<file path="config.mk">
export PLATFORM = ihp-sg13g2
export DESIGN_NAME = fifo_write_arbiter_flat
export DESIGN_NICKNAME = d
export VERILOG_FILES = /design/src/rtl/fifo_write_arbiter_pkg.sv /design/src/rtl/fifo_write_arbiter_if.sv /design/src/rtl/fifo_write_arbiter_rr_pick.sv /design/src/rtl/fifo_write_arbiter.sv /design/src/flat_wrapper.sv
export SDC_FILE = /design/constraint.sdc
export NUM_CORES = 1
export LEC_CHECK = 0
export BUFFER_PORTS_ARGS = -buffer_cell sg13g2_buf_2
export CAP_MARGIN = 20
export CORE_AREA = 35 35 406 409
export CTS_CLUSTER_SIZE = 4
export DETAILED_ROUTE_END_ITERATION = 16
export DIE_AREA = 0 0 441 444
export GPL_ROUTABILITY_DRIVEN = 0
export HOLD_SLACK_MARGIN = 0.08
export PLACE_DENSITY_LB_ADDON = 0.08
export SETUP_SLACK_MARGIN = 0.3
export SLEW_MARGIN = 30
export SYNTH_ARGS = -nofsm -noshare
export SYNTH_HDL_FRONTEND = slang
export SYNTH_SLANG_ARGS = --single-unit
</file>
<file path="constraint.sdc">
create_clock -name clk -period 1.4 [get_ports clk]
set_input_delay 0.28 -clock clk [delete_from_list [all_inputs] [get_ports clk]]
set_output_delay 0.28 -clock clk [all_outputs]
set_load 0.05 [all_outputs]
</file>
<file path="src/rtl/fifo_write_arbiter_pkg.sv">
// Shared types, defaults and width helpers for the FIFO write-port arbiter.
package fifo_write_arbiter_pkg;

  typedef enum logic [0:0] {IDLE = 1'b0, BURST = 1'b1} state_e;

  function automatic int clog2(input int value);
    int r;
    r = 0;
    for (int i = 0; i < 31; i++) begin
      if ((1 << i) < value) r = i + 1;
    end
    return r;
  endfunction

  localparam int WIDTH_DEF     = 256;
  localparam int N_REQ_DEF     = 4;
  localparam int BURST_MAX_DEF = 4;
  localparam int GID_W_DEF     = clog2(N_REQ_DEF);
  localparam int BCNT_W_DEF    = clog2(BURST_MAX_DEF + 1);

endpackage

</file>
<file path="src/rtl/fifo_write_arbiter_if.sv">
// Requester-side handshakes and the simple_fifo write port, bundled for the arbiter.
interface fifo_write_arbiter_if
  import fifo_write_arbiter_pkg::*;
#(
  parameter int WIDTH = WIDTH_DEF,
  parameter int N_REQ = N_REQ_DEF
) ();

  localparam int GID_W = clog2(N_REQ);

  logic [N_REQ-1:0]       req_valid;
  logic [N_REQ*WIDTH-1:0] req_data;
  logic [N_REQ-1:0]       req_last;
  logic [N_REQ-1:0]       req_ready;
  logic                   fifo_we;
  logic [WIDTH-1:0]       fifo_din;
  logic                   fifo_full;
  logic                   grant_valid;
  logic [GID_W-1:0]       grant_id;

  modport master (
    input  req_valid, req_data, req_last, fifo_full,
    output req_ready, fifo_we, fifo_din, grant_valid, grant_id
  );

  modport slave (
    output req_valid, req_data, req_last, fifo_full,
    input  req_ready, fifo_we, fifo_din, grant_valid, grant_id
  );

endinterface

</file>
<file path="src/rtl/fifo_write_arbiter_rr_pick.sv">
// Round-robin picker: first asserted request searching upward from last_ptr+1, wrapping at N.
module fifo_write_arbiter_rr_pick #(
  parameter int N = 4,
  parameter int W = 2
) (
  input  logic [N-1:0] req,
  input  logic [W-1:0] last_ptr,
  output logic [W-1:0] winner,
  output logic         any
);

  logic [W-1:0] idx;

  // Walk from the farthest candidate back to the nearest so the nearest wins.
  always_comb begin
    winner = last_ptr;
    idx    = '0;
    for (int k = N; k >= 1; k--) begin
      idx = W'((int'(last_ptr) + k) % N);
      if (req[idx]) winner = idx;
    end
  end

  assign any = |req;

endmodule

</file>
<file path="src/rtl/fifo_write_arbiter.sv">
// Round-robin, burst-locked arbiter sharing one simple_fifo write port among N_REQ producers.
// Optional per-requester beat and stall counters: define FIFO_WRITE_ARBITER_STATS_EN.
module fifo_write_arbiter
  import fifo_write_arbiter_pkg::*;
#(
  parameter int WIDTH     = WIDTH_DEF,
  parameter int N_REQ     = N_REQ_DEF,
  parameter int BURST_MAX = BURST_MAX_DEF
) (
  input  logic                   clk,
  input  logic                   reset,
  fifo_write_arbiter_if.master   bus
`ifdef FIFO_WRITE_ARBITER_STATS_EN
  ,
  output logic [N_REQ*32-1:0]    beat_count,
  output logic [31:0]            stall_count
`endif
);

  // state | meaning
  // IDLE  | no owner; arbitrate among valid requesters, no data moves
  // BURST | grant_id owns the write port until last or BURST_MAX beats
  localparam logic [0:0] ST_IDLE  = IDLE;
  localparam logic [0:0] ST_BURST = BURST;

  localparam int GID_W  = clog2(N_REQ);
  localparam int BCNT_W = clog2(BURST_MAX + 1);

  localparam logic [GID_W-1:0]  PTR_INIT  = GID_W'(N_REQ - 1);
  localparam logic [BCNT_W-1:0] BEAT_LAST = BCNT_W'(BURST_MAX - 1);

  logic [0:0]        state;
  logic [GID_W-1:0]  grant_id_q;
  logic [GID_W-1:0]  rr_ptr;
  logic [BCNT_W-1:0] beat_cnt;

  logic [GID_W-1:0]  winner;
  logic              any_req;
  logic              in_burst;
  logic              owner_valid;
  logic              owner_last;
  logic              beat;
  logic              release_burst;

  fifo_write_arbiter_rr_pick #(
    .N (N_REQ),
    .W (GID_W)
  ) u_rr_pick (
    .req      (bus.req_valid),
    .last_ptr (rr_ptr),
    .winner   (winner),
    .any      (any_req)
  );

  assign in_burst      = (state == ST_BURST);
  assign owner_valid   = bus.req_valid[grant_id_q];
  assign owner_last    = bus.req_last[grant_id_q];
  assign beat          = in_burst && owner_valid && !bus.fifo_full;
  // A full FIFO blocks the beat, so last under full neither transfers nor releases.
  assign release_burst = beat && (owner_last || (beat_cnt == BEAT_LAST));

  always_comb begin
    bus.req_ready = '0;
    if (in_burst) bus.req_ready[grant_id_q] = !bus.fifo_full;
  end

  assign bus.fifo_we     = beat;
  assign bus.fifo_din    = bus.req_data[int'(grant_id_q)*WIDTH +: WIDTH];
  assign bus.grant_valid = in_burst;
  assign bus.grant_id    = grant_id_q;

  always_ff @(posedge clk) begin
    if (!reset) begin
      state      <= ST_IDLE;
      grant_id_q <= '0;
      rr_ptr     <= PTR_INIT;
      beat_cnt   <= '0;
    end else if (state == ST_IDLE) begin
      if (any_req) begin
        state      <= ST_BURST;
        grant_id_q <= winner;
        rr_ptr     <= winner;
        beat_cnt   <= '0;
      end
    end else if (beat) begin
      if (release_burst) begin
        state    <= ST_IDLE;
        beat_cnt <= '0;
      end else begin
        beat_cnt <= beat_cnt + 1'b1;
      end
    end
  end

`ifdef FIFO_WRITE_ARBITER_STATS_EN
  always_ff @(posedge clk) begin
    if (!reset) begin
      beat_count  <= '0;
      stall_count <= '0;
    end else begin
      if (beat)
        beat_count[int'(grant_id_q)*32 +: 32] <= beat_count[int'(grant_id_q)*32 +: 32] + 32'd1;
      if (in_burst && owner_valid && bus.fifo_full)
        stall_count <= stall_count + 32'd1;
    end
  end
`endif

endmodule

</file>
<file path="src/flat_wrapper.sv">
// flat-port wrapper written by rule: the top's interface ports become plain ports
module fifo_write_arbiter_flat import fifo_write_arbiter_pkg::*;
#(
  parameter int WIDTH     = WIDTH_DEF,
  parameter int N_REQ     = N_REQ_DEF,
  parameter int BURST_MAX = BURST_MAX_DEF
)
  (clk, reset, bus_req_valid, bus_req_data, bus_req_last, bus_fifo_full, bus_req_ready, bus_fifo_we, bus_fifo_din, bus_grant_valid, bus_grant_id);
  fifo_write_arbiter_if #(.WIDTH(WIDTH), .N_REQ(N_REQ)) bus_i ();
  input  logic clk;
  input  logic reset;
  input wire logic [$bits(bus_i.req_valid)-1:0] bus_req_valid;
  input wire logic [$bits(bus_i.req_data)-1:0] bus_req_data;
  input wire logic [$bits(bus_i.req_last)-1:0] bus_req_last;
  input wire logic [$bits(bus_i.fifo_full)-1:0] bus_fifo_full;
  output wire logic [$bits(bus_i.req_ready)-1:0] bus_req_ready;
  output wire logic [$bits(bus_i.fifo_we)-1:0] bus_fifo_we;
  output wire logic [$bits(bus_i.fifo_din)-1:0] bus_fifo_din;
  output wire logic [$bits(bus_i.grant_valid)-1:0] bus_grant_valid;
  output wire logic [$bits(bus_i.grant_id)-1:0] bus_grant_id;
  assign bus_i.req_valid = bus_req_valid;
  assign bus_i.req_data = bus_req_data;
  assign bus_i.req_last = bus_req_last;
  assign bus_i.fifo_full = bus_fifo_full;
  assign bus_req_ready = bus_i.req_ready;
  assign bus_fifo_we = bus_i.fifo_we;
  assign bus_fifo_din = bus_i.fifo_din;
  assign bus_grant_valid = bus_i.grant_valid;
  assign bus_grant_id = bus_i.grant_id;
  fifo_write_arbiter #(.WIDTH(WIDTH), .N_REQ(N_REQ), .BURST_MAX(BURST_MAX)) u_core (.clk(clk), .reset(reset), .bus(bus_i));
endmodule
</file>
# == Word-level counts from Yosys, hierarchy flattened ==
# Index checks and enable logic that the tools add are counted.
# totals
register_bits,8
input_bits,1035
output_inout_bits,264
# op_classes
n_addsub,5
magnitude_cmp,6
n_eq_ne,2
shift,1
mux,27
bitwise_logic,2
n_reduce_logical,10
# op_table
cell,n
$shiftx A1024 B11 Y256,1
$lt A2 B3 Y1 const B,5
$bmux W1 S2,6
$mux W3,4
$mux W1,11
$mux W2,4
$add A2 B1 Y2 const B,2
$add A2 B2 Y2 const B,2
$and A4 B4 Y4,1
$logic_and A1 B1 Y1,4
$mux W4,1
$reduce_and A2 Y1,2
$reduce_or A4 Y1,1
$add A3 B1 Y3 const B,1
$eq A3 B2 Y1 const B,1
$demux W1 S2,1
$ge A2 B1 Y1 const B,1
$ne A2 B2 Y1 const B,1
$reduce_bool A2 Y1,1
$logic_not A1 Y1,1
$logic_or A1 B1 Y1,1
$not A1 Y1,1

# == Longest topological paths before layout ==
# Gate-level depths: netlist of the first run.
# logic_depth
ltp_word,8
depth_mapped,7
ltp_nobuf,5

# == Hierarchy ==
# From an unflattened synthesis of the first run, not the netlist that was laid out.
# unflattened
cells_unflattened,383
area_unflattened_um2,11617.6
# modules_own_cells
module,instances,cells_each,area_each_um2
fifo_write_arbiter,1,368,11465.2
fifo_write_arbiter_rr_pick,1,15,152.4

# == Least setup slack after synthesis of the first run ==
# OpenSTA, ideal clock, no wires.
# synth_path
path_type,reg2out
start,register u_core.grant_id_q[1] (netlist: u_core.bus.grant_id[1])
end,output port bus_fifo_din[69]
t_arrival_ns,1.216
required_ns,1.120
path_slack_ns,-0.096
stages_incl_launch_ff,5
cell_sequence,dfrbpq_1 > buf_4 > buf_4 > buf_2 > mux4_1
# synth_via
elab_chain_len,1
# synth_rtl
item,line,source
from (decl),fifo_write_arbiter.sv:33,logic [GID_W-1:0] grant_id_q;
from (signal assigned),fifo_write_arbiter.sv:81,grant_id_q <= winner;
$shiftx A1024 B11 Y256,fifo_write_arbiter.sv:68,assign bus.fifo_din = bus.req_data[int'(grant_id_q)*WIDTH +: WIDTH];
to (decl),flat_wrapper.sv:18,output wire logic [$bits(bus_i.fifo_din)-1:0] bus_fifo_din;
# No other way between the ends.

# == Final worst setup path of the first run ==
# layout_path
start,register u_core.grant_id_q[1] (netlist: u_core.bus.grant_id[1])
end,output port bus_fifo_din[229]
# Same word-level chain as after synthesis.

==> results of run 1 <==
==> state kept, by name, indices dropped and copies added, names as in the netlist <==
| signal | flops |
|---|---|
| u_core.bus.grant_valid | 1 |
| u_core.beat_cnt | 3 |
| u_core.bus.grant_id | 2 |
| u_core.rr_ptr | 2 |
==> cells by family (layout without fill, tap and decap cells) <==
logic type | count (synthesis) | in the layout
multiplexers | 260 | 260
buffers and inverters | 73 | 1469
AND/OR/NAND/NOR | 37 | 37
AO/OA/AOI/OAI | 17 | 17
flip-flops | 8 | 8
other | 1 | 10
==> tightest hold or removal path: cells and delay by family (launching register included) <==
family | cells | cell delay, ns
DFF | 1 | 0.18
and+or+nand+nor | 1 | 0.05
AOI/OAI and AO/OA | 1 | 0.03
==> metal layers <==
layer	wire length, µm	up-vias
Metal1	-	5013
Metal2	81000	5526
Metal3	77700	182
Metal4	993	62
Metal5	1140	-
==> final timing paths <==
path	start	end	slack, ns
worst max-delay path	u_core.bus.grant_id[1]$_SDFFE_PN0P_	bus_fifo_din[229]	0.03
worst max register to register	u_core.bus.grant_id[1]$_SDFFE_PN0P_	u_core.beat_cnt[0]$_SDFFE_PN0P_	0.12
worst min-delay path	u_core.beat_cnt[2]$_SDFFE_PN0P_	u_core.beat_cnt[2]$_SDFFE_PN0P_	0.29
worst min register to register	u_core.beat_cnt[2]$_SDFFE_PN0P_	u_core.beat_cnt[2]$_SDFFE_PN0P_	0.29
==> area by class of cell <==
class,instances,area [µm²],share of cell area (%)
repair buffers,1457,17900,61.8
multi-input cells,314,10400,36.0
flip-flops and latches,8,397,1.37
clock buffers,4,143,0.496
tie cells,8,58.1,0.201
inverters,8,43.5,0.151
diodes,2,10.9,0.0376
==> power by group <==
part / switching (mW) / internal [mW]
registers: 0.0153 / 0.326
clock network: 0.0848 / 0.319
logic: 3.97 / 4.33
==> cell usage in the layout, fill, tap and decap left out, types with 2 or more instances in the layout <==
cell	count
buf_8	137
buf_1	25
nor2b_2	3
tiehi	8
buf_16	49
buf_4	189
mux2_1	2
nor2b_1	3
dfrbpq_1	5
inv_1	8
antennanp	2
dfrbpq_2	3
nand2b_1	4
nand2_1	8
nand4_1	3
nand3_1	3
a21oi_1	4
nor2_2	5
buf_2	1061
mux4_1	258
o21ai_1	8
a221oi_1	2
==> cell usage after synthesis, types with 4 or more instances <==
cell / number
buf_4: 16
o21ai_1: 8
dfrbpq_1: 8
inv_1: 8
mux4_1: 258
nand2_1: 9
buf_1: 26
a21oi_1: 5
buf_2: 19
nand2b_1: 4
nor2_1: 4
nor2b_1: 6
==> per-stage QoR <==
| stage | util (%) | worst slack, ns | setup TNS (ns) | power [mW] | std cells |
|---|---|---|---|---|---|
| after floorplan | - | 0.196 | 0 | 4.63 | 403 |
| after CTS | 20.0 | -0.0267 | -0.0922 | 8.70 | 1763 |
| final | 21.1 | 0.0312 | 0 | 9.05 | 1801 |
| after global placement | 17.6 | 0.0296 | 0 | 7.20 | 1748 |
| after detailed placement | 17.6 | 0.0280 | 0 | 7.18 | 1748 |
| after global routing | 21.1 | -0.0451 | -1.24 | 9.36 | 1801 |
==> what timing repair did <==
item | CTS | global route
setup endpoints to repair | 267 | 267
pin swaps | 1 | 4
setup buffers | 11 | 36
gates resized for setup | 434 | 92
endpoints found under the hold margin | 0 | 0
==> impl_metrics.env, run 1 <==
export IMPL_dr_pass1_iters=5
export IMPL_netlist_instances=396
export IMPL_ys_types=27
export IMPL_avgSynthCellArea_um2=29.1
export IMPL_clkSinkCount=8
export IMPL_viasPerCell=5.99
export IMPL_num_rows=98
export IMPL_clock_latency_ns=0.12
export IMPL_period_share_pct=97.8
export IMPL_boundaryPins=1299
export IMPL_postCtsHoldBufs=0
export IMPL_p_leak_nw=7050
export IMPL_hold_path_class="register to register"
export IMPL_port_buffers=1298
export IMPL_rsz0062_at_grt="true"
export IMPL_die_h_um=444
export IMPL_yosys_area_share_simple_pct=2.93
export IMPL_root_buffer="buf_16"
export IMPL_slowest_delay_ns=0.25
export IMPL_drt_iter0_markers=715
export IMPL_cts_buffer_depth=2
export IMPL_synthTopCellsByArea="mux4_1 (85%), dfrbpq_1 (3.4%), buf_4 (2.0%)"
export IMPL_grt_util_metal4_pct=0.00635
export IMPL_slew_headroom_pct=94.2
export IMPL_worstRegToRegCells=9
export IMPL_synthToLayoutAreaGrowth_pct=151
export IMPL_critical_path_buf_inv_count=6
export IMPL_ys_flop_type="dfrbpq_1"
export IMPL_end_kind="output pin"
export IMPL_initial_utilization_pct=8.40
export IMPL_ys_warn_count=1
export IMPL_grt_start_max_net_pins=9
export IMPL_dpl_cell_area_um2=24200
export IMPL_outcome="completed"
export IMPL_critPathMaxFanout=7
export IMPL_drive_gt1_share_pct=80.7
export IMPL_slowest_stage="mux4_1"
export IMPL_fillerInstances=9883
export IMPL_powerDensity_nw_per_um2=313
export IMPL_grt_antenna_before_repair=29
export IMPL_fmax_ghz=0.731
export IMPL_hpwl_um=154000
export IMPL_criticalPathCategory="register to output pin"
export IMPL_ys_seq_area_share_pct=3.40
export IMPL_cts_tree="built"
export IMPL_grt_usage_pct=10.1
export IMPL_wl_um=161000
export IMPL_grt_pass1_vias=12322
export IMPL_hold_viol=0
export IMPL_synth_area_mux_share_pct=85.6
export IMPL_use_metal2_pct=22.5
export IMPL_required_ns=1.12
export IMPL_grt_pass1_wl_um=189000
export IMPL_nets=2835
export IMPL_cp_arrival_ns=1.09
export IMPL_tightestPinTransition_ns=0.147
export IMPL_fp_dieArea_um2=196000
export IMPL_timing_max_cap_violations=0
export IMPL_hold_depth=2
export IMPL_cp_cell_sequence="buf_16, buf_8, buf_16, buf_16, buf_16, mux4_1, buf_8"
export IMPL_whs_ns=0.288
export IMPL_cts_made_buffers=3
export IMPL_ant_nets=0
export IMPL_vias=10783
export IMPL_cts_htree_levels=1
export IMPL_synth_xor_area_share_pct=0
export IMPL_synth_comb_area_leader="multiplexers"
export IMPL_crit_cells=7
export IMPL_fin_area_um2=28900
export IMPL_busiest_layer="Metal2"
export IMPL_drv_fanout=0
export IMPL_drc=0
export IMPL_tap_cells=0
export IMPL_peakVddDrop_mv=5.96
export IMPL_finalSetupViolations=0
export IMPL_synth_area_um2=11500
export IMPL_cpMostUsedCell="buf_16"
export IMPL_period_minus_slack_ns=1.37
export IMPL_yosysTopAreaCellShare_pct=85.3
export IMPL_yosysTopAreaCell="mux4_1"
export IMPL_synth_compound_area_share_pct=1.48
export IMPL_grt_use_metal3_pct=18.0
export IMPL_crit_family="buffers and inverters"
export IMPL_start_kind="register"
export IMPL_wl_per_cell_um=89.3
export IMPL_clkTransAtPathRegs_ns=0.02
export IMPL_fp_coreArea_um2=137000
export IMPL_finalClockSkew_ns=0.000726
export IMPL_die_x_um=441
export IMPL_overflow=0
export IMPL_slew_violations=0
export IMPL_synth_seq_cells=8
Power figures use the tool's default switching activity.
==> inputs of run 2 (changes only) <==
Settings changed: REMOVE_ABC_BUFFERS set to 1.
==> run 2 against run 1 <==
Compared with the run above: non-clock buffer count is 19 lower; sequential power fell by 1%; largest cell class unchanged; routed wire length down 4.0%; combinational power decreased by 6.1%; final cell count is 1.1% lower; fmax rose by 1.5%; via count fell by 2.9%; sequential share of layout area is 0.066 points higher; sequential cell count unchanged; clock power down 2%; clock-buffer cell count decreased by 1; highest routed layer unchanged.
==> impl_metrics.env, run 2 (same netlist as run 1, synthesis figures left out) <==
export IMPL_clock_latency_ns=0.12
export IMPL_period_share_pct=96.3
export IMPL_slew_violations=0
export IMPL_drv_fanout=0
export IMPL_finalSetupViolations=0
export IMPL_die_x_um=441
export IMPL_tightestPinTransition_ns=0.181
export IMPL_outcome="completed"
export IMPL_synthToLayoutAreaGrowth_pct=138
export IMPL_boundaryPins=1299
export IMPL_seq_power_share_pct=4.0
export IMPL_hp_start="u_core.beat_cnt[2]$_SDFFE_PN0P_"
export IMPL_drc=0
export IMPL_fillerInstances=10006
export IMPL_grt_pass1_vias=11805
export IMPL_crit_family="buffers and inverters"
export IMPL_intPower_mw=4.56
export IMPL_p_leak_nw=7080
export IMPL_root_buffer="buf_16"
export IMPL_end_kind="output pin"
export IMPL_initial_utilization_pct=8.40
export IMPL_fp_coreArea_um2=137000
export IMPL_ant_nets=0
export IMPL_fin_area_um2=27500
export IMPL_critPathMaxFanout=8
export IMPL_clkTransAtPathRegs_ns=0.02
export IMPL_powerDensity_nw_per_um2=310
export IMPL_wl_metal4_um=1330
export IMPL_wl_um=154000
export IMPL_dpl_cell_area_um2=24500
export IMPL_cts_made_buffers=3
export IMPL_pwr_share_comb_pct=91.3
export IMPL_peakVddDrop_mv=2.63
export IMPL_wl_per_cell_um=86.7
export IMPL_swShare_pct=46.5
export IMPL_crit_start="u_core.bus.grant_id[1]$_SDFFE_PN0P_"
export IMPL_hold_viol=0
export IMPL_slowest_stage="mux4_1"
export IMPL_nets=2816
export IMPL_criticalPathCategory="register to output pin"
export IMPL_tap_cells=0
export IMPL_num_rows=98
export IMPL_timing_max_cap_violations=0
export IMPL_clkPwrFrac_pct=4.7
export IMPL_largest_reg_flops=3
export IMPL_r2r_start="u_core.bus.grant_id[1]$_SDFFE_PN0P_"
export IMPL_hpwl_um=148000
export IMPL_most_common_layout_cells="buf_2 (1059), mux4_1 (258), buf_4 (241), buf_8 (85)"
export IMPL_start_kind="register"
export IMPL_overflow=0
export IMPL_cp_cell_sequence="buf_8, buf_8, buf_16, buf_8, mux4_1, buf_4"
export IMPL_viasPerCell=5.88
export IMPL_cpMostUsedCell="buf_8"
export IMPL_grt_antenna_before_repair=20
export IMPL_vias=10475
export IMPL_fp_dieArea_um2=196000
export IMPL_grt_pass1_wl_um=181000
export IMPL_grt_usage_pct=9.66
export IMPL_drt_iter0_markers=607
export IMPL_rsz0062_at_grt="true"
export IMPL_period_minus_slack_ns=1.35
export IMPL_cts_buffer_depth=2
export IMPL_postCtsHoldBufs=0
export IMPL_regMostFlops="u_core.beat_cnt"
export IMPL_whs_ns=0.269
export IMPL_clkSinkCount=8
export IMPL_slowest_delay_ns=0.22
export IMPL_fmax_ghz=0.742
export IMPL_total_power_mw=8.53
export IMPL_slew_headroom_pct=92.8
export IMPL_p_switching_mw=3.96
export IMPL_finalClockSkew_ns=0.000312
export IMPL_ff2ff_setup_slack_ns=0.17
export IMPL_die_h_um=444
export IMPL_cts_htree_levels=1
export IMPL_dr_pass1_iters=5
export IMPL_required_ns=1.12
export IMPL_port_buffers=1298
export IMPL_wl_metal3_um=74400
export IMPL_grt_start_max_net_pins=9
export IMPL_cp_arrival_ns=1.07
export IMPL_wl_metal2_um=78200
export IMPL_hold_path_class="register to register"
export IMPL_layout_cells_most_common="buf_2"
export IMPL_cts_tree="built"
export IMPL_drive_gt1_share_pct=79.9
export IMPL_critical_path_buf_inv_count=5
-- run 2: cell types whose count changed in the layout (fill, tap and decap cells not counted), sizes merged --
cell | before | now
buf | 1461 | 1441
-- run 2: final timing paths --
kind,end,cells past startpoint
max,bus_fifo_din[113],6
min,u_core.beat_cnt[2]$_SDFFE_PN0P_,2
max reg2reg,u_core.beat_cnt[1]$_SDFFE_PN0P_,9
min reg2reg,u_core.beat_cnt[2]$_SDFFE_PN0P_,2
-- run 2: area by class of cell --
class | count | area [µm²] | area share (%)
Multi-Input combinational cell | 314 | 10400 | 37.8
Tie cell | 8 | 58.1 | 0.211
Sequential cell | 8 | 396 | 1.44
Antenna cell | 2 | 10.9 | 0.0396
Inverter | 8 | 43.5 | 0.158
Clock buffer | 3 | 136 | 0.495
Timing Repair Buffer | 1438 | 16400 | 59.9
-- run 2: per-stage QoR --
stage	TNS [ns]	setup slack, ns	instances	utilization, %
4_1_cts	-0.385	-0.0350	1765	19.6
2_1_floorplan	-2093.85	-7.91	338	-
3_3_place_gp	-0.00303	-0.00275	1754	17.8
3_5_place_dp	0	0.0121	1754	17.8
5_1_grt	-1.59	-0.0601	1780	20.0
6_report	0	0.0516	1781	20.0
-- run 2: repair_timing --
| action | in CTS | in global routing |
|---|---|---|
| gates cloned | 0 | 0 |
| setup buffers | 8 | 14 |
| pin swaps | 1 | 0 |
| resized for setup | 364 | 40 |
| setup endpoints to repair | 267 | 267 |
-- run 2: worst reg2reg max path: cells and delay by family (launching register included) --
kind | cells | stage delay [ns]
AO/OA/AOI/OAI | 2 | 0.14
buffers and inverters | 4 | 0.39
flip-flops | 1 | 0.19
multiplexers | 1 | 0.21
AND/OR/NAND/NOR | 2 | 0.17
-- run 2: layer usage --
metal | up-vias | global-route usage (%) | part of all wire (%)
Metal1 | 4973 | - | -
Metal2 | 5298 | 21.7 | 51
Metal3 | 162 | 17.2 | 48
Metal4 | 42 | 0.0254 | 0.86
Metal5 | - | 0.0861 | 0.36
-- run 2: power by group through the flow --
| stage | sequential, mW | clock [mW] | combinational [mW] |
|---|---|---|---|
| CTS | 0.336 | 0.405 | 7.71 |
| finish | 0.338 | 0.403 | 7.79 |
| global route | 0.339 | 0.415 | 8.08 |
| detailed placement | 0.336 | 0 | 6.89 |
| global placement | 0.336 | 0 | 6.90 |
| floorplan | 0.720 | 0 | 6.45 |
==> inputs of run 3 (changes only) <==
Settings changed: CTS_BUF_LIST set to sg13g2_buf_16, SETUP_SLACK_MARGIN 0.3 to 0.02.
==> run 3 against run 2 <==
Compared with the run above: total power fell by 4.7%; routed wire length barely moved; critical path type unchanged; largest cell class unchanged; highest routed layer unchanged; worst setup slack improved by 0.0081 ns; sequential power barely moved; non-clock buffer count fell by 20.
==> impl_metrics.env, run 3 (same netlist as run 1, synthesis figures left out) <==
export IMPL_wl_metal3_um=74400
export IMPL_cts_made_buffers=3
export IMPL_outcome="completed"
export IMPL_postCtsHoldBufs=0
export IMPL_grt_start_max_net_pins=9
export IMPL_start_kind="register"
export IMPL_grt_usage_pct=9.65
export IMPL_drive_gt1_share_pct=80.0
export IMPL_layout_cells_most_common="buf_2"
export IMPL_hpwl_um=148000
export IMPL_wl_um=154000
export IMPL_fp_dieArea_um2=196000
export IMPL_cts_htree_levels=1
export IMPL_cts_tree="built"
export IMPL_criticalPathCategory="register to output pin"
export IMPL_drv_fanout=0
export IMPL_die_h_um=444
export IMPL_p_leak_nw=7120
export IMPL_timing_max_cap_violations=0
export IMPL_vias=10387
export IMPL_critPathMaxFanout=8
export IMPL_dpl_cell_area_um2=24500
export IMPL_overflow=0
export IMPL_grt_pass1_wl_um=181000
export IMPL_period_minus_slack_ns=1.34
export IMPL_clock_latency_ns=0.12
export IMPL_peakVddDrop_mv=3.23
export IMPL_end_kind="output pin"
export IMPL_setup_ws_ns=0.0597
export IMPL_tightestPinTransition_ns=0.198
export IMPL_wl_metal2_um=77500
export IMPL_wl_per_cell_um=87.7
export IMPL_rsz0062_at_grt="true"
export IMPL_finalSetupViolations=0
export IMPL_grt_pass1_vias=11765
export IMPL_crit_start="u_core.bus.grant_id[1]$_SDFFE_PN0P_"
export IMPL_root_buffer="buf_16"
export IMPL_ant_nets=0
export IMPL_drt_iter0_markers=678
export IMPL_clkSinkCount=8
export IMPL_period_share_pct=95.7
export IMPL_hold_viol=0
export IMPL_drc=0
export IMPL_largest_reg_flops=3
export IMPL_nets=2796
export IMPL_setup_tns_ns=0
export IMPL_slew_violations=0
export IMPL_tap_cells=0
export IMPL_post_place_ws_ns=0.0121
export IMPL_regMostFlops="u_core.beat_cnt"
export IMPL_boundaryPins=1299
export IMPL_clkTransAtPathRegs_ns=0.02
export IMPL_fin_area_um2=26200
export IMPL_hold_path_class="register to register"
export IMPL_port_buffers=1298
export IMPL_fp_coreArea_um2=137000
export IMPL_r2r_start="u_core.bus.grant_id[0]$_SDFFE_PN0P_"
export IMPL_fmax_ghz=0.746
export IMPL_required_ns=1.12
export IMPL_dr_pass1_iters=5
export IMPL_ff2ff_setup_slack_ns=0.19
export IMPL_worstRegToRegCells=7
export IMPL_initial_utilization_pct=8.40
export IMPL_synthToLayoutAreaGrowth_pct=127
export IMPL_most_common_layout_cells="buf_2 (1120), mux4_1 (258), buf_4 (207), buf_8 (61), buf_1 (20)"
export IMPL_fillerInstances=10067
export IMPL_viasPerCell=5.90
export IMPL_cts_buffer_depth=2
export IMPL_powerDensity_nw_per_um2=310
export IMPL_cp_arrival_ns=1.06
export IMPL_finalClockSkew_ns=0.000246
export IMPL_r2r_end="u_core.beat_cnt[0]$_SDFFE_PN0P_"
export IMPL_die_x_um=441
export IMPL_wl_metal4_um=1850
export IMPL_num_rows=98
export IMPL_slew_headroom_pct=92.1
export IMPL_endpoint="bus_fifo_din[113]"
export IMPL_grt_antenna_before_repair=21
[run 3: changes by cell type in the layout (fill, tap and decap cells not counted), sizes merged]
cell	change
antennanp	-1
buf	-20
[run 3: layer usage]
layer	track usage (%)	vias up	share of wire [%]
Metal5	0.0861	-	0.40
Metal4	0.0254	40	1.2
Metal3	17.2	170	48
Metal2	21.6	5247	50
Metal1	-	4930	-
[run 3: worst max-delay path, stage by stage (launching register included)]
cell and delay (ns):
dfrbpq_2 0.19, buf_8 0.11, buf_8 0.11, buf_16 0.09
buf_8 0.09, mux4_1 0.22, buf_4 0.12
[run 3: power by group]
part | internal [mW] | switching (mW) | total, mW
combinational | 3.58 | 3.81 | 7.39
sequential | 0.326 | 0.0103 | 0.336
clock | 0.311 | 0.0853 | 0.403
total | 4.22 | 3.90 | 8.13
[run 3: through the flow]
stage / std cells / power [mW] / hold WS (ns) / utilization, %
6_report: 1760 / 8.13 / 0.269 / 19.1
5_1_grt: 1760 / 8.43 / 0.293 / 19.1
4_1_cts: 1758 / 8.08 / 0.275 / 18.8
3_5_place_dp: 1754 / 7.22 / 0.270 / 17.8
3_3_place_gp: 1754 / 7.23 / 0.271 / 17.8
2_1_floorplan: 338 / 7.17 / 0.249 / -
[run 3: final cells by class]
class                      count  area [µm²]  share of cell area [%]
antenna                        1        5.44                  0.0208
clock buffer                   3         136                   0.519
inverter                       8        43.5                   0.166
multi-input combinational    314       10400                    39.6
sequential                     8         396                    1.51
tie                            8        58.1                   0.221
timing repair buffer        1418       15200                    58.0
[run 3: worst min path at each step]
stage / slack [ns] / depth (start not counted) / end / startpoint
3_5_place_dp: 0.27 / 2 / u_core.beat_cnt[2]$_SDFFE_PN0P_ / u_core.beat_cnt[2]$_SDFFE_PN0P_
6_report: 0.27 / 2 / u_core.beat_cnt[2]$_SDFFE_PN0P_ / u_core.beat_cnt[2]$_SDFFE_PN0P_
4_1_cts: 0.28 / 2 / u_core.beat_cnt[2]$_SDFFE_PN0P_ / u_core.beat_cnt[2]$_SDFFE_PN0P_
3_3_place_gp: 0.27 / 2 / u_core.beat_cnt[2]$_SDFFE_PN0P_ / u_core.beat_cnt[2]$_SDFFE_PN0P_
2_1_floorplan: 0.25 / 2 / u_core.beat_cnt[2]$_SDFFE_PN0P_ / u_core.beat_cnt[2]$_SDFFE_PN0P_
5_1_grt: 0.29 / 2 / u_core.beat_cnt[2]$_SDFFE_PN0P_ / u_core.beat_cnt[2]$_SDFFE_PN0P_
[run 3: what timing repair did]
action                                  CTS  global route
setup buffers                             1             1
endpoints found under the setup margin  248           174
resized for setup                       223            53
